==> config.mk <==
export PLATFORM = ihp-sg13g2
export DESIGN_NAME = gate_selftest_seq_flat
export DESIGN_NICKNAME = d
export VERILOG_FILES = /design/src/rtl/gate_selftest_seq_if.sv /design/src/rtl/gate_selftest_seq.sv /design/src/flat_wrapper.sv
export SDC_FILE = /design/constraint.sdc
export NUM_CORES = 1
export LEC_CHECK = 0
export BUFFER_PORTS_ARGS = -buffer_cell sg13g2_buf_2
export CAP_MARGIN = 30
export CORE_ASPECT_RATIO = 1.4
export CORE_MARGIN = 25
export CORE_UTILIZATION = 50
export DETAILED_ROUTE_END_ITERATION = 10
export PLACE_DENSITY = 0.78
export REMOVE_ABC_BUFFERS = 1
export SYNTH_ARGS = -nofsm -noshare
export SYNTH_HDL_FRONTEND = slang
export SYNTH_SLANG_ARGS = --single-unit
==> constraint.sdc <==
create_clock -name clk -period 4.3 [get_ports clk]
set_clock_uncertainty 0.05 [all_clocks]
set_input_delay 0.86 -clock clk [delete_from_list [all_inputs] [get_ports clk]]
set_output_delay 0.86 -clock clk [all_outputs]
set_load 0.005 [all_outputs]
==> src/rtl/gate_selftest_seq_if.sv <==
// Handshake and data bundle between the gate self-test sequencer and its controller.
// The slave side is the sequencer; the master side owns start and the gate result bus.
interface gate_selftest_seq_if #(
    parameter int ERR_W = 6
);
    logic             start;
    logic             gate_a;
    logic             gate_b;
    logic [7:0]       result_in;
    logic             busy;
    logic             done;
    logic             pass;
    logic [ERR_W-1:0] err_count;
    logic [3:0]       fail_vec;

    modport master (
        output start, result_in,
        input  gate_a, gate_b, busy, done, pass, err_count, fail_vec
    );

    modport slave (
        input  start, result_in,
        output gate_a, gate_b, busy, done, pass, err_count, fail_vec
    );
endinterface

==> src/rtl/gate_selftest_seq.sv <==
// Walks the two-input gate block through all four input vectors, compares the 8-bit
// result bus against a golden truth table and reports a saturating mismatch count.
module gate_selftest_seq #(
    parameter int SETTLE_CYCLES = 2,
    parameter int ERR_W         = 6
) (
    input  logic               clk,
    input  logic               rst_n,
    gate_selftest_seq_if.slave bus_io
);
    localparam int              SUM_W       = ((ERR_W > 4) ? ERR_W : 4) + 1;
    localparam logic [SUM_W-1:0] ERR_MAX    = SUM_W'((64'd1 << ERR_W) - 64'd1);
    localparam bit              HAS_SETTLE  = (SETTLE_CYCLES > 0);
    localparam logic [3:0]      SETTLE_LAST = HAS_SETTLE ? 4'(SETTLE_CYCLES - 1) : 4'd0;

    typedef enum logic [2:0] {
        S_IDLE,
        S_DRIVE,
        S_SETTLE,
        S_CHECK,
        S_DONE
    } state_t;

    state_t           state_q, state_d;
    logic [1:0]       idx_q, idx_d;
    logic [3:0]       cnt_q, cnt_d;
    logic             gate_a_q, gate_a_d;
    logic             gate_b_q, gate_b_d;
    logic             busy_q, busy_d;
    logic             done_q, done_d;
    logic             pass_q, pass_d;
    logic [ERR_W-1:0] err_q, err_d;
    logic [3:0]       fail_q, fail_d;

    // Golden response per vector index {a,b}; bit order matches the result bus.
    logic [7:0] exp_tbl [4];
    for (genvar gi = 0; gi < 4; gi++) begin : g_exp
        localparam bit A = ((gi >> 1) & 1) != 0;
        localparam bit B = (gi & 1) != 0;
        assign exp_tbl[gi] = {A, ~(A ^ B), ~(A | B), ~(A & B), ~A, A ^ B, A | B, A & B};
    end

    logic [7:0]       mism;
    logic [3:0]       pop;
    logic [SUM_W-1:0] err_sum;
    logic [ERR_W-1:0] err_sat;

    always_comb begin
        mism = bus_io.result_in ^ exp_tbl[idx_q];
        pop  = '0;
        for (int i = 0; i < 8; i++) begin
            pop = pop + {3'b000, mism[i]};
        end
        err_sum = {{(SUM_W-ERR_W){1'b0}}, err_q} + {{(SUM_W-4){1'b0}}, pop};
        err_sat = (err_sum > ERR_MAX) ? ERR_MAX[ERR_W-1:0] : err_sum[ERR_W-1:0];
    end

    // Outputs lag the state by one register stage, so busy_q is still high on the
    // first DONE cycle; that is what marks the DONE entry for the done pulse.
    always_comb begin
        state_d  = state_q;
        idx_d    = idx_q;
        cnt_d    = cnt_q;
        gate_a_d = gate_a_q;
        gate_b_d = gate_b_q;
        pass_d   = pass_q;
        err_d    = err_q;
        fail_d   = fail_q;
        done_d   = 1'b0;
        busy_d   = (state_q == S_DRIVE) || (state_q == S_SETTLE) || (state_q == S_CHECK);

        case (state_q)
            S_IDLE: begin
                if (bus_io.start) begin
                    state_d = S_DRIVE;
                    idx_d   = 2'd0;
                    err_d   = '0;
                    fail_d  = 4'd0;
                    pass_d  = 1'b0;
                end
            end
            S_DRIVE: begin
                gate_a_d = idx_q[1];
                gate_b_d = idx_q[0];
                cnt_d    = 4'd0;
                state_d  = HAS_SETTLE ? S_SETTLE : S_CHECK;
            end
            S_SETTLE: begin
                if (cnt_q == SETTLE_LAST) begin
                    state_d = S_CHECK;
                end else begin
                    cnt_d = cnt_q + 4'd1;
                end
            end
            S_CHECK: begin
                err_d = err_sat;
                if (mism != 8'd0) begin
                    fail_d[idx_q] = 1'b1;
                end
                if (idx_q == 2'd3) begin
                    state_d = S_DONE;
                end else begin
                    idx_d   = idx_q + 2'd1;
                    state_d = S_DRIVE;
                end
            end
            S_DONE: begin
                done_d = busy_q;
                if (busy_q) begin
                    pass_d = (err_q == '0);
                end
                if (bus_io.start) begin
                    state_d = S_DRIVE;
                    idx_d   = 2'd0;
                    err_d   = '0;
                    fail_d  = 4'd0;
                    pass_d  = 1'b0;
                end
            end
            default: state_d = S_IDLE;
        endcase
    end

    always_ff @(posedge clk) begin
        if (!rst_n) begin
            state_q  <= S_IDLE;
            idx_q    <= 2'd0;
            cnt_q    <= 4'd0;
            gate_a_q <= 1'b0;
            gate_b_q <= 1'b0;
            busy_q   <= 1'b0;
            done_q   <= 1'b0;
            pass_q   <= 1'b0;
            err_q    <= '0;
            fail_q   <= 4'd0;
        end else begin
            state_q  <= state_d;
            idx_q    <= idx_d;
            cnt_q    <= cnt_d;
            gate_a_q <= gate_a_d;
            gate_b_q <= gate_b_d;
            busy_q   <= busy_d;
            done_q   <= done_d;
            pass_q   <= pass_d;
            err_q    <= err_d;
            fail_q   <= fail_d;
        end
    end

    assign bus_io.gate_a    = gate_a_q;
    assign bus_io.gate_b    = gate_b_q;
    assign bus_io.busy      = busy_q;
    assign bus_io.done      = done_q;
    assign bus_io.pass      = pass_q;
    assign bus_io.err_count = err_q;
    assign bus_io.fail_vec  = fail_q;
endmodule

==> src/flat_wrapper.sv <==
// flat-port wrapper written by rule: the top's interface ports become plain ports
module gate_selftest_seq_flat 
#(
    parameter int SETTLE_CYCLES = 2,
    parameter int ERR_W         = 6
)
  (clk, rst_n, bus_io_start, bus_io_result_in, bus_io_gate_a, bus_io_gate_b, bus_io_busy, bus_io_done, bus_io_pass, bus_io_err_count, bus_io_fail_vec);
  gate_selftest_seq_if #(.ERR_W(ERR_W)) bus_io_i ();
  input  logic clk;
  input  logic rst_n;
  input wire logic [$bits(bus_io_i.start)-1:0] bus_io_start;
  input wire logic [$bits(bus_io_i.result_in)-1:0] bus_io_result_in;
  output wire logic [$bits(bus_io_i.gate_a)-1:0] bus_io_gate_a;
  output wire logic [$bits(bus_io_i.gate_b)-1:0] bus_io_gate_b;
  output wire logic [$bits(bus_io_i.busy)-1:0] bus_io_busy;
  output wire logic [$bits(bus_io_i.done)-1:0] bus_io_done;
  output wire logic [$bits(bus_io_i.pass)-1:0] bus_io_pass;
  output wire logic [$bits(bus_io_i.err_count)-1:0] bus_io_err_count;
  output wire logic [$bits(bus_io_i.fail_vec)-1:0] bus_io_fail_vec;
  assign bus_io_i.start = bus_io_start;
  assign bus_io_i.result_in = bus_io_result_in;
  assign bus_io_gate_a = bus_io_i.gate_a;
  assign bus_io_gate_b = bus_io_i.gate_b;
  assign bus_io_busy = bus_io_i.busy;
  assign bus_io_done = bus_io_i.done;
  assign bus_io_pass = bus_io_i.pass;
  assign bus_io_err_count = bus_io_i.err_count;
  assign bus_io_fail_vec = bus_io_i.fail_vec;
  gate_selftest_seq #(.SETTLE_CYCLES(SETTLE_CYCLES), .ERR_W(ERR_W)) u_core (.clk(clk), .rst_n(rst_n), .bus_io(bus_io_i));
endmodule
==> ihp-sg13g2_excerpts/config.mk <==
# From ihp-sg13g2/config.mk (excerpt)
# A value set with ?= is a default, which the design's own settings replace.
export DONT_USE_CELLS += \
sg13g2_lgcp_1 \
sg13g2_sighold \
sg13g2_slgcp_1 \
sg13g2_dfrbp_2
export MIN_ROUTING_LAYER    ?= Metal2
export MAX_ROUTING_LAYER    ?= Metal5
==> ihp-sg13g2_excerpts/tech.lef <==
# From ihp-sg13g2/lef/sg13g2_tech.lef (excerpt)
LAYER Metal2
  TYPE ROUTING ;
  DIRECTION VERTICAL ;
  PITCH 0.48 ;
  WIDTH 0.20 ;
END Metal2
LAYER Metal3
  TYPE ROUTING ;
  DIRECTION HORIZONTAL ;
  PITCH 0.42 ;
  WIDTH 0.20 ;
END Metal3
LAYER Metal4
  TYPE ROUTING ;
  DIRECTION VERTICAL ;
  PITCH 0.48 ;
  WIDTH 0.20 ;
END Metal4
LAYER Metal5
  TYPE ROUTING ;
  DIRECTION HORIZONTAL ;
  PITCH 0.42 ;
  WIDTH 0.20 ;
END Metal5
# From ihp-sg13g2/lef/sg13g2_stdcell.lef (excerpt)
SITE CoreSite
  CLASS CORE ;
  SIZE 0.48 BY 3.78 ;
END CoreSite
==> ihp-sg13g2_excerpts/setRC.tcl <==
# From ihp-sg13g2/setRC.tcl (excerpt)
# Resistance in kohm and capacitance in pF, per um of wire. Final timing uses extracted values instead.
set_layer_rc -layer Metal2 -resistance 2.53519E-03 -capacitance 1.69121E-04
set_layer_rc -layer Metal3 -resistance 1.54329E-03 -capacitance 1.82832E-04
set_layer_rc -layer Metal4 -resistance 6.31424E-04 -capacitance 1.66454E-04
set_layer_rc -layer Metal5 -resistance 6.84051E-04 -capacitance 8.57431E-05
set_wire_rc -signal -resistance 2.07259E-03 -capacitance 1.73072E-04
set_wire_rc -clock -resistance 2.48603E-03 -capacitance 1.44812E-04
==> ihp-sg13g2_excerpts/cells.lib <==
/* Excerpt of the cell library that the flow read, with its values unchanged. Cells: for some kinds
   of gate, the type with the most instances after synthesis of the first run. Some cells of the
   worst setup path after synthesis of the first run are included. Some of that path's arcs have
   their delay table, with only the index points near the path's slews and loads. Of an arc's
   conditions, only those that set its delay on the path are kept. Everything else is left out. */
/* ihp-sg13g2/lib/sg13g2_stdcell_typ_1p20V_25C.lib */
library (sg13g2_stdcell_typ_1p20V_25C) {
  delay_model : table_lookup;
  capacitive_load_unit (1,pf);
  leakage_power_unit : "1pW";
  time_unit : "1ns";
  voltage_unit : "1V";
  nom_temperature : 25;
  nom_voltage : 1.2;
  operating_conditions (sg13g2_stdcell_typ_1p20V_25C) {
    process : 1;
    temperature : 25;
    voltage : 1.2;
  }
  lu_table_template (TIMING_DELAY_7x7ds1) {
    variable_1 : input_net_transition;
    variable_2 : total_output_net_capacitance;
  }
  cell (sg13g2_a21oi_1) {
    area : 9.072;
    cell_leakage_power : 114.477;
    pin (Y) {
      direction : "output";
      function : "!((A1*A2)+B1)";
      max_capacitance : 0.3;
    }
    pin (A1) {
      direction : "input";
      capacitance : 0.00301392;
    }
    pin (A2) {
      direction : "input";
      capacitance : 0.00304949;
    }
    pin (B1) {
      direction : "input";
      capacitance : 0.00287829;
    }
  }
  cell (sg13g2_a221oi_1) {
    area : 14.5152;
    pin (Y) {
      direction : "output";
      function : "!((A1*A2)+(B1*B2)+C1)";
      max_capacitance : 0.3;
      timing () {
        related_pin : "C1";
        timing_sense : negative_unate;
        timing_type : combinational;
        when : "(!A1 * !A2 * B1 * !B2)";
        cell_rise (TIMING_DELAY_7x7ds1) {
          index_1 ("0.0186, 0.0966");
          index_2 ("0.001, 0.0234");
          values ( \
            "0.0608354, 0.227885", \
            "0.0892334, 0.26018" \
          );
        }
      }
    }
    pin (A1) {
      direction : "input";
      capacitance : 0.00296655;
    }
    pin (A2) {
      direction : "input";
      capacitance : 0.00300247;
    }
    pin (B1) {
      direction : "input";
      capacitance : 0.00292453;
    }
    pin (B2) {
      direction : "input";
      capacitance : 0.00302059;
    }
    pin (C1) {
      direction : "input";
      capacitance : 0.0028559;
    }
  }
  cell (sg13g2_dfrbpq_1) {
    area : 48.9888;
    cell_leakage_power : 510.516;
    pin (Q) {
      direction : "output";
      function : "IQ";
      max_capacitance : 0.3;
    }
    pin (CLK) {
      direction : "input";
      capacitance : 0.00276968;
    }
    pin (D) {
      direction : "input";
      capacitance : 0.00141962;
    }
    pin (RESET_B) {
      direction : "input";
      capacitance : 0.00508666;
    }
    ff (IQ,IQN) {
      clear : "RESET_B'";
      clocked_on : "CLK";
      next_state : "D";
    }
  }
  cell (sg13g2_mux2_2) {
    area : 19.9584;
    pin (X) {
      direction : "output";
      function : "(!S*A0)+(S*A1)";
      max_capacitance : 0.6;
      timing () {
        related_pin : "S";
        timing_sense : negative_unate;
        timing_type : combinational;
        when : "(A0 * !A1)";
        cell_fall (TIMING_DELAY_7x7ds1) {
          index_1 ("0.174, 0.3294");
          index_2 ("0.001, 0.0468");
          values ( \
            "0.214624, 0.293276", \
            "0.245266, 0.323874" \
          );
        }
      }
    }
    pin (A0) {
      direction : "input";
      capacitance : 0.00277208;
    }
    pin (A1) {
      direction : "input";
      capacitance : 0.00287527;
    }
    pin (S) {
      direction : "input";
      capacitance : 0.00504218;
    }
  }
  cell (sg13g2_nand2_1) {
    area : 7.2576;
    cell_leakage_power : 81.2456;
    pin (Y) {
      direction : "output";
      function : "!(A*B)";
      max_capacitance : 0.3;
    }
    pin (A) {
      direction : "input";
      capacitance : 0.00288593;
    }
    pin (B) {
      direction : "input";
      capacitance : 0.00297812;
    }
  }
  cell (sg13g2_nor2_1) {
    area : 7.2576;
    cell_leakage_power : 82.9235;
    pin (Y) {
      direction : "output";
      function : "!(A+B)";
      max_capacitance : 0.3;
    }
    pin (A) {
      direction : "input";
      capacitance : 0.00304068;
    }
    pin (B) {
      direction : "input";
      capacitance : 0.00291906;
    }
  }
  cell (sg13g2_o21ai_1) {
    area : 9.072;
    cell_leakage_power : 126.64;
    pin (Y) {
      direction : "output";
      function : "!((A1+A2)*B1)";
      max_capacitance : 0.3;
      timing () {
        related_pin : "A1";
        timing_sense : negative_unate;
        timing_type : combinational;
        cell_fall (TIMING_DELAY_7x7ds1) {
          index_1 ("0.0966, 0.174");
          index_2 ("0.001, 0.0234, 0.039");
          values ( \
            "0.0732122, 0.176555, 0.241735", \
            "0.089886, 0.206298, 0.274053" \
          );
        }
      }
    }
    pin (A1) {
      direction : "input";
      capacitance : 0.00337155;
    }
    pin (A2) {
      direction : "input";
      capacitance : 0.0033406;
    }
    pin (B1) {
      direction : "input";
      capacitance : 0.00320963;
    }
  }
  cell (sg13g2_xnor2_1) {
    area : 14.5152;
    pin (Y) {
      direction : "output";
      function : "!(A^B)";
      max_capacitance : 0.3;
      timing () {
        related_pin : "B";
        timing_sense : non_unate;
        timing_type : combinational;
        cell_rise (TIMING_DELAY_7x7ds1) {
          index_1 ("0.0186, 0.0966, 0.174");
          index_2 ("0.001, 0.0234");
          values ( \
            "0.04714, 0.18021", \
            "0.0754391, 0.216223", \
            "0.0931871, 0.250497" \
          );
        }
      }
    }
    pin (A) {
      direction : "input";
      capacitance : 0.00562179;
    }
    pin (B) {
      direction : "input";
      capacitance : 0.00508831;
    }
  }
}
**Use of the excerpt's cells after synthesis of the first run**

Cells by type:

| cell type | count | area of all instances (sq um) |
|---|---|---|
| nor2_1 | 30 | 217.7 |
| dfrbpq_1 | 24 | 1,175.7 |
| nand2_1 | 19 | 137.9 |
| a21oi_1 | 18 | 163.3 |
| o21ai_1 | 18 | 163.3 |
| xnor2_1 | 17 | 246.8 |
| a221oi_1 | 8 | 116.1 |
| mux2_2 | 1 | 20.0 |
| types not in the excerpt (25) | 120 | 1,295.1 |
| all cells | 255 | 3,535.9 |

**Cell delays on the worst setup path before layout of the first run**

No wires, ideal clock.

- Path kind: in2reg
- Input arrival: 0.8600 ns

Arcs:

| cell type | timing arc | transitions | input slew (ns) | load capacitance (pF) | arc delay (ns) | arrival at the output (ns) |
|---|---|---|---|---|---|---|
| buf_8 | A->X | fall->fall | 0.0000 | 0.0310 | 0.0647 | 0.9247 |
| xnor2_1 | B->Y | fall->fall | 0.0265 | 0.0051 | 0.0918 | 1.0165 |
| xnor2_1 | B->Y | fall->rise | 0.0514 | 0.0153 | 0.1462 | 1.1626 |
| xnor2_1 | B->Y | rise->rise | 0.1605 | 0.0122 | 0.1673 | 1.3300 |
| o21ai_1 | A1->Y | rise->fall | 0.1469 | 0.0050 | 0.1041 | 1.4340 |
| a221oi_1 | C1->Y | fall->rise | 0.0630 | 0.0153 | 0.1850 | 1.6191 |
| mux2_2 | S->X | rise->fall | 0.2585 | 0.0087 | 0.2446 | 1.8636 |
| nand4_1 | B->Y | fall->rise | 0.0456 | 0.0141 | 0.0813 | 1.9449 |
| nand4_1 | B->Y | rise->fall | 0.1002 | 0.0108 | 0.1785 | 2.1234 |
| or2_1 | B->X | fall->fall | 0.1578 | 0.0030 | 0.1417 | 2.2651 |
| a221oi_1 | A2->Y | fall->rise | 0.0317 | 0.0014 | 0.1274 | 2.3925 |

- Arrival: 2.3925 ns
- Required time: 4.1120 ns
- Slack: 1.7195 ns

==> key figures, run 1 <==
Cells and area
  • Diode count: 0
  • Layout cell share with drive strength beyond 1: 10.97%
  • Nets: 323
  • Area growth syn-to-layout: 10.01%
  • Most frequent cells in the layout: nor2_1 (30), buf_2 (25), dfrbpq_1 (24), tiehi (24), nand2_1 (19)
  • Fin area: 3890 µm²
  • Fin cells: 310
  • Commonest non-fill, non-tap cell in the layout: nor2_1

STA
  • Final worst-path cycle share: 66.27%
  • Final Hold Viols: 0
  • Fmax achieved: 350.9 MHz
  • Slew Viols, Final: 0
  • RSZ-0062 raised after global routing: false
  • Min Hold Slack: 0.2369 ns
  • Tmin final: 2.850 ns
  • Final setup fails: 0
  • Worst Max-Slew Pin Slew: 0.3419 ns
  • Relative slew slack: 86.37%
  • Max-fanout violation count: 0
  • Fin Setup TNS: 0 ns

Placement
  • RD Place Congestion: 0.5063
  • # port buffers: 25
  • Number of instances in the placed design: 305
  • Cell Area, Placed: 3818 µm²
  • Final HPWL DP: 5423 µm

Floorplan
  • Row count: 25
  • Die Area: 18100 µm²
  • Chip width: 121.1 µm
  • Initial Util: 53.03%
  • N_taps: 0
  • I/O Pins: 26
  • Core area: 6668 µm²
  • Chip height: 149.5 µm

Critical path
  • WP data required: 4.30 ns
  • CP endpoint: u_core.bus_io.err_count[4]
  • WP data arrival: 2.85 ns
  • Element type at the critical path start: primary input
  • Worst reg2reg setup slack: 1.70 ns
  • WS Path Type: primary input to flop
  • Crit. End Element: flop
  • Crit path from: bus_io_result_in[2]
  • FF-to-FF Start: u_core.idx_q[1]
  • RR Endpoint: u_core.bus_io.err_count[4]
  • Worst r2r path cells: 13
  • Peak fanout along the critical path: 8

Power and ir drop
  • Clk network pwr share: 13.8%
  • Pwr Total: 0.0006417 W
  • Sw Share: 28.61%
  • Lkg Pwr: 181.3 nW
  • Logic pwr share: 31.5%
  • Internal power: 0.0004579 W
  • Net Sw Power: 0.0001836 W
  • Pwr dens: 165.0 nW/µm²
  • Sequential share of power: 54.8%
  • Max IR drop VDD: 1.271 mV

GRT
  • Via count of the first global-routing pass: 1789
  • Initial antenna violation count: 0
  • First-pass GRT wire length: 10840 µm
  • Largest net degree at the start of global routing: 9
  • Global Route Usage Sum: 5.269%
  • GRT Residual Overflow: 0

Synth
  • Post-synthesis compound-gate area fraction: 15.95%
  • Ys Warns: 1
  • Seq cells post-synth: 24
  • Mapped Cells: 255
  • Avg Cell Area, Syn: 13.87 µm²
  • Post-synthesis simple-gate area fraction: 31.61%
  • Mapped Area: 3536 µm²
  • Post-synthesis xor/xnor area fraction: 8.210%
  • Largest family of logic cells by synthesized area: simple AND/OR/NAND/NOR gates
  • Synth cell types: 33
  • Seq/Total Area, Yosys: 33.25%
  • Proportion of synthesized area in mux cells: 3.130%

Detailed routing
  • Routed wl Metal3: 2260 µm
  • Length of routed Metal4 wiring: 290 µm
  • Wire per inst: 21.42 µm
  • Vias/cell: 6.126
  • Post-route DRC: 0
  • DRT antenna net count: 0
  • Metal2 wire length: 4089 µm
  • DRT Wirelength: 6640 µm
  • Via count: 1899
  • DR top layer: Metal4
  • First drt pass iteration count: 4
  • Initial drt markers: 175

CTS
  • Worst-Skew Late Latency: 0.19 ns
  • Clock Pin Slew Worst Setup and Hold Paths: 0.04 ns
  • CTS tree: built
  • Post-cts sizing count: 0
  • Post-CTS setup buffers: 0
  • Num Clock Sinks: 24
  • Root buf cell: buf_4
  • TritonCTS Buffers: 5
  • Maximum clock path buffer count: 2
  • H-tree levels: 2
  • Hold buffer count at cts: 0

Job
  • MaxCap Viol Count: 0

Worst hold path
  • Worst Hold Class: flop to flop

Run status
  • Outcome: finished, final reports clean
==> metrics by stage <==
stage	setup slack [ns]	util, %
after floorplan	1.735	-
after global placement	1.371	57.25
after detailed placement	1.289	57.25
after CTS	1.490	58.34
after global routing	1.267	58.34
final	1.450	58.34
==> power groups by stage <==
stage,clock network [W],logic (W),registers [W]
2_1_floorplan,0,0.000142,0.000357
3_3_place_gp,0,0.000196,0.000355
3_5_place_dp,0,0.000198,0.000356
4_1_cts,0.0000909,0.000200,0.000351
5_1_grt,0.0000976,0.000224,0.000354
6_report,0.0000884,0.000202,0.000351
==> critical path, stage by stage <==
cell and delay, ns:
buf_2 0.06, buf_1 0.16, xnor2_1 0.13, xnor2_1 0.18, xnor2_1 0.20, o21ai_1 0.13
a221oi_1 0.23, mux2_2 0.26, nand4_1 0.10, nand4_1 0.23, or2_1 0.16, a221oi_1 0.14
==> cells in the mapped netlist <==
cell type | instances | share of area (%)
mux2_1 | 5 | 2.6
inv_1 | 13 | 2.0
buf_8 | 3 | 2.0
xor2_1 | 3 | 1.2
nor2_1 | 30 | 6.2
mux2_2 | 1 | 0.56
nand3_1 | 10 | 2.6
and2_2 | 1 | 0.31
a22oi_1 | 10 | 3.1
xnor2_1 | 17 | 7.0
nand2_1 | 19 | 3.9
and3_1 | 1 | 0.36
or3_2 | 1 | 0.41
buf_1 | 4 | 0.82
dfrbpq_1 | 24 | 33
nand3b_1 | 3 | 1.1
buf_2 | 1 | 0.26
or2_2 | 1 | 0.31
or2_1 | 4 | 1.0
nand4_1 | 9 | 2.8
a221oi_1 | 8 | 3.3
or4_1 | 1 | 0.41
tiehi | 1 | 0.21
nor4_1 | 7 | 2.2
o21ai_1 | 18 | 4.6
and4_1 | 1 | 0.41
a21oi_1 | 18 | 4.6
a21o_1 | 1 | 0.36
nor3_1 | 8 | 2.1
and2_1 | 5 | 1.3
nand2b_1 | 13 | 3.3
nor2b_1 | 12 | 3.1
buf_16 | 2 | 2.6
==> flip-flops by register name, summed over array words and instances, names as in the netlist, 2 cells and up <==
signal and flops:
u_core.bus_io.fail_vec 4, u_core.cnt_q 4, u_core.state_q 3, u_core.idx_q 2
u_core.bus_io.err_count 6
==> how the worst min path moves through the flow <==
stage	start	endpoint	depth (start not counted)
finish	u_core.bus_io.fail_vec[0]	u_core.bus_io.fail_vec[0]	2
global route	u_core.bus_io.fail_vec[0]	u_core.bus_io.fail_vec[0]	2
CTS	u_core.bus_io.fail_vec[0]	u_core.bus_io.fail_vec[0]	2
detailed placement	u_core.bus_io.fail_vec[0]	u_core.bus_io.fail_vec[0]	2
global placement	u_core.bus_io.fail_vec[1]	u_core.bus_io.fail_vec[1]	2
floorplan	u_core.bus_io.fail_vec[0]	u_core.bus_io.fail_vec[0]	2
==> area by class of cell <==
cell class | count | area, µm²
timing repair buffer | 37 | 313.9
sequential | 24 | 1176
multi-input combinational | 207 | 2083
tie | 24 | 174.2
clock buffer | 5 | 72.58
inverter | 13 | 70.76
fill | 406 | 2778
==> cells by family (layout without fill, tap and decap cells) <==
family / after synthesis / after routing
DFF: 24 / 24
and+or+nand+nor: 126 / 126
muxes: 6 / 6
xor gates and xnor gates: 20 / 20
AOI/OAI and AO/OA: 55 / 55
buffers and inverters: 23 / 55
other: 1 / 24
==> routing by layer <==
metal | track usage, % | vias to the layer above
Metal5 | 0 | -
Metal4 | 0.02612 | 0
Metal3 | 6.144 | 64
Metal2 | 16.04 | 824
Metal1 | - | 1011
(Power assumes the default switching activity.)
==> run 2: changes to the inputs <==
--- a/config.mk
+++ b/config.mk
@@ -11,7 +11,7 @@
 export CORE_MARGIN = 25
 export CORE_UTILIZATION = 50
 export DETAILED_ROUTE_END_ITERATION = 10
-export PLACE_DENSITY = 0.78
+export PLACE_DENSITY = 0.81
 export REMOVE_ABC_BUFFERS = 1
 export SYNTH_ARGS = -nofsm -noshare
 export SYNTH_HDL_FRONTEND = slang
==> constraint.sdc (replaced) <==
create_clock -name clk -period 2.5 [get_ports clk]
set_clock_uncertainty 0.05 [all_clocks]
set_input_delay 0.5 -clock clk [delete_from_list [all_inputs] [get_ports clk]]
set_output_delay 0.5 -clock clk [all_outputs]
set_load 0.005 [all_outputs]
==> run 2 against run 1 <==
  * First-iteration DRC count grew 9.7%
  * Global-route usage grew 0.063 points
  * Combinational power grew 75%
  * Sequential power grew 73%
  * Register-to-register slack lost 1.5 ns
  * Routed wire length grew 0.75%
  * Worst hold slack gained 0.0056 ns
  * Critical path depth is the same
  * Sequential cell count is the same
  * Die area is the same
  * Non-clock buffer count grew 9
  * Design area grew 1.7%
  * Largest cell class unchanged
  * Highest routed layer unchanged
==> key figures, run 2 (synthesized netlist as in run 1, its figures left out) <==
Detailed routing
  • Initial drt markers: 192 (was 175)
  • Post-route DRC: 0 (unchanged)
  • First drt pass iteration count: 4 (unchanged)
  • Routed wl Metal3: 2392 µm (was 2260 µm)
  • DRT Wirelength: 6690 µm (was 6640 µm)
  • Length of routed Metal4 wiring: 232 µm (was 290 µm)
  • Wire per inst: 20.97 µm (was 21.42 µm)
  • Metal2 wire length: 4065 µm (was 4089 µm)
  • DRT antenna net count: 0 (unchanged)
  • Vias/cell: 6.019 (was 6.126)
  • Via count: 1920 (was 1899)

Critical path
  • Count of buffer and inverter cells on the critical path: 2 (unchanged)
  • Element type at the critical path start: primary input (unchanged)
  • WP data arrival: 2.31 ns (was 2.85 ns)
  • Cell mode on critical path: a221oi_1 (was xnor2_1)
  • WP data required: 2.50 ns (was 4.30 ns)
  • Crit-path slowest cell: a221oi_1 (was mux2_2)
  • Crit-path cells: buf_2 -> xor2_1 -> o21ai_1 -> nor2_1 -> or2_1 -> a221oi_1 -> mux2_2 -> nand4_1 -> buf_1 -> and3_1 -> a221oi_1 -> nor4_1 (was buf_2 -> buf_1 -> xnor2_1 -> xnor2_1 -> xnor2_1 -> o21ai_1 -> a221oi_1 -> mux2_2 -> nand4_1 -> nand4_1 -> or2_1 -> a221oi_1)
  • Critical Path Max Stage Delay: 0.28 ns (was 0.26 ns)
  • CP top delay family: compound AO/OA/AOI/OAI gates (was XOR/XNOR gates)
  • Peak fanout along the critical path: 7 (was 8)
  • Crit. End Element: flop (unchanged)
  • WS Path Type: primary input to flop (unchanged)

GRT
  • GRT Residual Overflow: 0 (unchanged)
  • Largest net degree at the start of global routing: 9 (unchanged)
  • First-pass GRT wire length: 10820 µm (was 10840 µm)
  • Via count of the first global-routing pass: 1830 (was 1789)
  • Initial antenna violation count: 0 (unchanged)
  • Global Route Usage Sum: 5.332% (was 5.269%)

Floorplan
  • Initial Util: 53.03% (unchanged)
  • Chip height: 149.5 µm (unchanged)
  • N_taps: 0 (unchanged)
  • I/O Pins: 26 (unchanged)
  • Core area: 6668 µm² (unchanged)
  • Row count: 25 (unchanged)
  • Die Area: 18100 µm² (unchanged)
  • Chip width: 121.1 µm (unchanged)

Cells and area
  • Commonest non-fill, non-tap cell in the layout: nor2_1 (unchanged)
  • Filler cell count: 380 (was 406)
  • Layout cell share with drive strength beyond 1: 10.97% (about the same)
  • Nets: 332 (was 323)
  • Fin area: 3957 µm² (was 3890 µm²)
  • Max FFs per register: 6 (unchanged)
  • Area growth syn-to-layout: 11.90% (was 10.01%)
  • Most frequent cells in the layout: nor2_1 (30), buf_2 (26), dfrbpq_1 (24), tiehi (24), buf_1 (20) (was nor2_1 (30), buf_2 (25), dfrbpq_1 (24), tiehi (24), nand2_1 (19))
  • Diode count: 0 (unchanged)

STA
  • Max-fanout violation count: 0 (unchanged)
  • Relative slew slack: 85.75% (was 86.37%)
  • Fin Setup TNS: 0 ns (unchanged)
  • Worst Max-Slew Pin Slew: 0.3573 ns (was 0.3419 ns)
  • Tmin final: 2.307 ns
  • RSZ-0062 raised after global routing: false (unchanged)
  • Final worst-path cycle share: 92.30%
  • Fmax achieved: 433.4 MHz
  • Slew Viols, Final: 0 (unchanged)
  • Final setup fails: 0 (unchanged)
  • Final Hold Viols: 0 (unchanged)

CTS
  • H-tree levels: 2 (unchanged)
  • Clock Pin Slew Worst Setup and Hold Paths: 0.05 ns (was 0.04 ns)
  • Num Clock Sinks: 24 (unchanged)
  • Root buf cell: buf_4 (unchanged)
  • Post-cts sizing count: 0 (unchanged)
  • TritonCTS Buffers: 5 (unchanged)
  • Post-CTS setup buffers: 0 (unchanged)
  • CTS tree: built (unchanged)
  • Worst-Skew Late Latency: 0.19 ns (about the same)
  • Hold buffer count at cts: 0 (unchanged)
  • Maximum clock path buffer count: 2 (unchanged)

Power and ir drop
  • Max IR drop VDD: 3.672 mV (was 1.271 mV)
  • Pwr dens: 281.1 nW/µm² (was 165.0 nW/µm²)
  • Lkg Pwr: 182.4 nW (was 181.3 nW)

Run status
  • Outcome: finished, final reports clean (unchanged)

Job
  • MaxCap Viol Count: 0 (unchanged)

Placement
  • Final HPWL DP: 5520 µm (was 5423 µm)
  • RD Place Congestion: 0.5103 (was 0.5063)
  • Cell Area, Placed: 3885 µm² (was 3818 µm²)
  • # port buffers: 25 (unchanged)

Worst hold path
  • Worst Hold Class: flop to flop (unchanged)
run 2: worst paths after layout:
kind,to,cells past startpoint,start,slack (ns)
max,u_core.bus_io.err_count[2],12,bus_io_result_in[5],0.19
min,u_core.bus_io.fail_vec[0],2,u_core.bus_io.fail_vec[0],0.24
max reg2reg,u_core.bus_io.err_count[2],11,u_core.idx_q[0],0.23
min reg2reg,u_core.bus_io.fail_vec[0],2,u_core.bus_io.fail_vec[0],0.24
run 2: stage by stage:
step	hold WS, ns	total power [W]	std cells	util (%)	setup slack, ns
floorplan	0.2193	0.0008575	268	-	0.2947
global placement	0.2272	0.0009489	314	58.26	0.1145
detailed placement	0.2323	0.0009587	314	58.26	0.05651
CTS	0.2447	0.001113	319	59.35	0.2301
global route	0.2649	0.001172	319	59.35	0.04928
finish	0.2425	0.001112	319	59.35	0.1926
run 2: routing by layer:
layer / global-route usage [%] / part of all wire (%) / up-vias
Metal1: - / - / 1029
Metal2: 15.44 / 61 / 847
Metal3: 6.853 / 36 / 44
Metal4: 0 / 3.5 / 0
Metal5: 0 / 0 / -
run 2: area by class of cell:
cell class	instances	area, µm²	share of cell area, %
repair buffers	46	381.0	9.629
multi-input cells	207	2083	52.64
tie cells	24	174.2	4.402
flip-flops and latches	24	1176	29.71
inverters	13	70.76	1.788
clock buffers	5	72.58	1.834
run 2: worst min-delay path: cells and delay by family, from the launching register on:
kind | cells | cell delay [ns]
and+or+nand+nor | 1 | 0.03
AOI/OAI and AO/OA | 1 | 0.05
DFF | 1 | 0.18
run 2: where the power goes:
group          switching (W)  total (W)  internal (W)
Sequential         0.0000298   0.000606      0.000576
Clock              0.0000796   0.000154     0.0000738
Combinational       0.000211   0.000353      0.000142
==> run 3: changes to the inputs <==
--- a/config.mk
+++ b/config.mk
@@ -5,14 +5,15 @@
 export SDC_FILE = /design/constraint.sdc
 export NUM_CORES = 1
 export LEC_CHECK = 0
-export BUFFER_PORTS_ARGS = -buffer_cell sg13g2_buf_2
 export CAP_MARGIN = 30
 export CORE_ASPECT_RATIO = 1.4
 export CORE_MARGIN = 25
 export CORE_UTILIZATION = 50
 export DETAILED_ROUTE_END_ITERATION = 10
-export PLACE_DENSITY = 0.81
+export DONT_BUFFER_PORTS = 1
+export PLACE_DENSITY = 0.77
 export REMOVE_ABC_BUFFERS = 1
 export SYNTH_ARGS = -nofsm -noshare
 export SYNTH_HDL_FRONTEND = slang
 export SYNTH_SLANG_ARGS = --single-unit
+export TNS_END_PERCENT = 100
==> run 3 against run 2 <==
  * Die area unchanged
  * Power down 2.9%
  * Sequential cell count unchanged
  * Via count down 3.5%
  * Design area down 7.5%
  * Critical path type is now flop to flop
  * Highest routed layer is now Metal5
==> key figures, run 3 (synthesized netlist as in run 1, its figures left out) <==
Cells and area
  • Filler cell count: 391 (was 380)
  • Area growth syn-to-layout: 3.489% (was 11.90%)
  • Max FFs per register: 6 (unchanged)
  • Nets: 297 (was 332)
  • Layout cell share with drive strength beyond 1: 3.873% (was 10.97%)
  • Most frequent cells in the layout: nor2_1 (30), dfrbpq_1 (24), tiehi (24), nand2_1 (19) (was nor2_1 (30), buf_2 (26), dfrbpq_1 (24), tiehi (24), buf_1 (20))
  • Fin util: 54.88% (was 59.35%)
  • Commonest non-fill, non-tap cell in the layout: nor2_1 (unchanged)
  • Diode count: 0 (unchanged)

Critical path
  • Element type at the critical path start: flop (was primary input)
  • Worst r2r path cells: 10 (was 11)
  • Peak fanout along the critical path: 7 (unchanged)
  • RR Endpoint: u_core.bus_io.err_count[2] (unchanged)
  • WP data arrival: 2.31 ns (about the same)
  • Crit. End Element: flop (unchanged)
  • Worst reg2reg setup slack: 0.19 ns (was 0.23 ns)
  • FF-to-FF Start: u_core.idx_q[0] (unchanged)
  • WP data required: 2.50 ns (about the same)
  • WS Path Type: flop to flop (was primary input to flop)

STA
  • Fin Setup TNS: 0 ns (unchanged)
  • RSZ-0062 raised after global routing: false (unchanged)
  • Max-fanout violation count: 0 (unchanged)
  • Slew Viols, Final: 0 (unchanged)
  • Tmin final: 2.315 ns (was 2.307 ns)
  • Final Hold Viols: 0 (unchanged)
  • Relative slew slack: 86.28% (was 85.75%)
  • Final worst-path cycle share: 92.59% (was 92.30%)
  • Fmax achieved: 432.0 MHz (was 433.4 MHz)
  • Final setup fails: 0 (unchanged)
  • Worst Max-Slew Pin Slew: 0.3441 ns (was 0.3573 ns)

Detailed routing
  • Post-route DRC: 0 (unchanged)
  • DRT antenna net count: 0 (unchanged)
  • Metal2 wire length: 4022 µm (was 4065 µm)
  • Vias/cell: 6.521 (was 6.019)
  • DRT Wirelength: 6522 µm (was 6690 µm)
  • First drt pass iteration count: 4 (unchanged)
  • Routed wl Metal3: 2254 µm (was 2392 µm)
  • Length of routed Metal4 wiring: 236 µm (was 232 µm)
  • Initial drt markers: 160 (was 192)
  • Wire per inst: 22.96 µm (was 20.97 µm)
  • Via count: 1852 (was 1920)

CTS
  • Root buf cell: buf_4 (unchanged)
  • CTS tree: built (unchanged)
  • Maximum clock path buffer count: 2 (unchanged)
  • Worst-Skew Late Latency: 0.19 ns (about the same)
  • Clock Pin Slew Worst Setup and Hold Paths: 0.04 ns (was 0.05 ns)
  • TritonCTS Buffers: 5 (unchanged)
  • H-tree levels: 2 (unchanged)
  • Hold buffer count at cts: 0 (unchanged)
  • Num Clock Sinks: 24 (unchanged)

Placement
  • # port buffers: 0 (was 25)
  • RD Place Congestion: 0.4988 (was 0.5103)
  • Final HPWL DP: 5209 µm (was 5520 µm)

Floorplan
  • Chip width: 121.1 µm (unchanged)
  • Die Area: 18100 µm² (unchanged)
  • Core area: 6668 µm² (unchanged)
  • Initial Util: 53.03% (unchanged)
  • N_taps: 0 (unchanged)
  • Row count: 25 (unchanged)
  • I/O Pins: 26 (unchanged)
  • Chip height: 149.5 µm (unchanged)

Job
  • MaxCap Viol Count: 0 (unchanged)

GRT
  • Via count of the first global-routing pass: 1769 (was 1830)
  • First-pass GRT wire length: 10730 µm (was 10820 µm)
  • Initial antenna violation count: 0 (unchanged)
  • Global Route Usage Sum: 5.211% (was 5.332%)
  • Largest net degree at the start of global routing: 12 (was 9)
  • GRT Residual Overflow: 0 (unchanged)

Power and ir drop
  • Lkg Pwr: 199.4 nW (was 182.4 nW)
  • Sw Share: 28.07% (was 28.81%)
  • Logic pwr share: 29.5% (was 31.7%)
  • Pwr dens: 295.1 nW/µm² (was 281.1 nW/µm²)
  • Sequential share of power: 56.3% (was 54.5%)
  • Clk network pwr share: 14.2% (was 13.8%)
  • Pwr Total: 0.001080 W (was 0.001112 W)
  • Max IR drop VDD: 1.467 mV (was 3.672 mV)
  • Net Sw Power: 0.0003032 W (was 0.0003206 W)
  • Internal power: 0.0007767 W (was 0.0007917 W)

Worst hold path
  • Hold Path Depth: 2 (unchanged)
  • Min-delay src: u_core.bus_io.fail_vec[0] (unchanged)
  • Worst Hold Class: flop to flop (unchanged)
  • Worst min-delay path endpoint: u_core.bus_io.fail_vec[0] (unchanged)

Run status
  • Outcome: finished, final reports clean (unchanged)
## run 3: stage by stage
step / hold WS (ns) / setup WS, ns / cell area [µm²] / instances
after floorplan: 0.2193 / 0.2947 / 3504 / 268
after global routing: 0.2850 / 0.009662 / 3660 / 284
after CTS: 0.2623 / 0.1787 / 3649 / 283
after global placement: 0.2490 / 0.1358 / 3576 / 278
after detailed placement: 0.2498 / 0.04977 / 3576 / 278
final: 0.2531 / 0.1852 / 3660 / 284
## run 3: cell type report
class	count	area [µm²]	area share, %
repair buffers	11	83.46	2.281
inverters	13	70.76	1.934
flip-flops and latches	24	1176	32.13
clock buffers	5	72.58	1.983
tie cells	24	174.2	4.760
multi-input cells	207	2083	56.92
## run 3: worst max-delay path by stage
stage | from | end | cells after the start
after global routing | u_core.idx_q[0] | u_core.bus_io.err_count[2] | 10
after global placement | bus_io_result_in[5] | u_core.bus_io.err_count[4] | 10
after detailed placement | bus_io_result_in[5] | u_core.bus_io.err_count[4] | 10
final | u_core.idx_q[0] | u_core.bus_io.err_count[2] | 10
after CTS | u_core.idx_q[0] | u_core.bus_io.err_count[4] | 10
after floorplan | bus_io_result_in[5] | u_core.bus_io.err_count[4] | 10
## run 3: layer usage
metal | vias up | share of wire (%) | GRT usage, %
Metal1 | 950 | - | -
Metal2 | 844 | 62 | 15.28
Metal3 | 56 | 35 | 6.549
Metal4 | 2 | 3.6 | 0
Metal5 | - | 0.12 | 0
## run 3: repair_timing
item,4_1_cts,5_1_grt
resized for setup,0,1
setup buffers,0,1
endpoints found under the setup margin,0,2
## run 3: critical path: stages, from the launching register on
cell and delay, ns:
dfrbpq_1 0.30, xor2_1 0.20, o21ai_1 0.26, nor2_1 0.10
or2_1 0.12, a221oi_1 0.28, mux2_2 0.26, nand4_1 0.10
nand4_1 0.22, and4_1 0.15, nor4_1 0.13
## run 3: power groups by stage
stage	clock network, W	registers (W)	logic (W)
after floorplan	0	0.000614	0.000243
after global placement	0	0.000616	0.000309
after detailed placement	0	0.000616	0.000313
after CTS	0.000159	0.000610	0.000315
after global routing	0.000173	0.000615	0.000357
final	0.000153	0.000608	0.000319
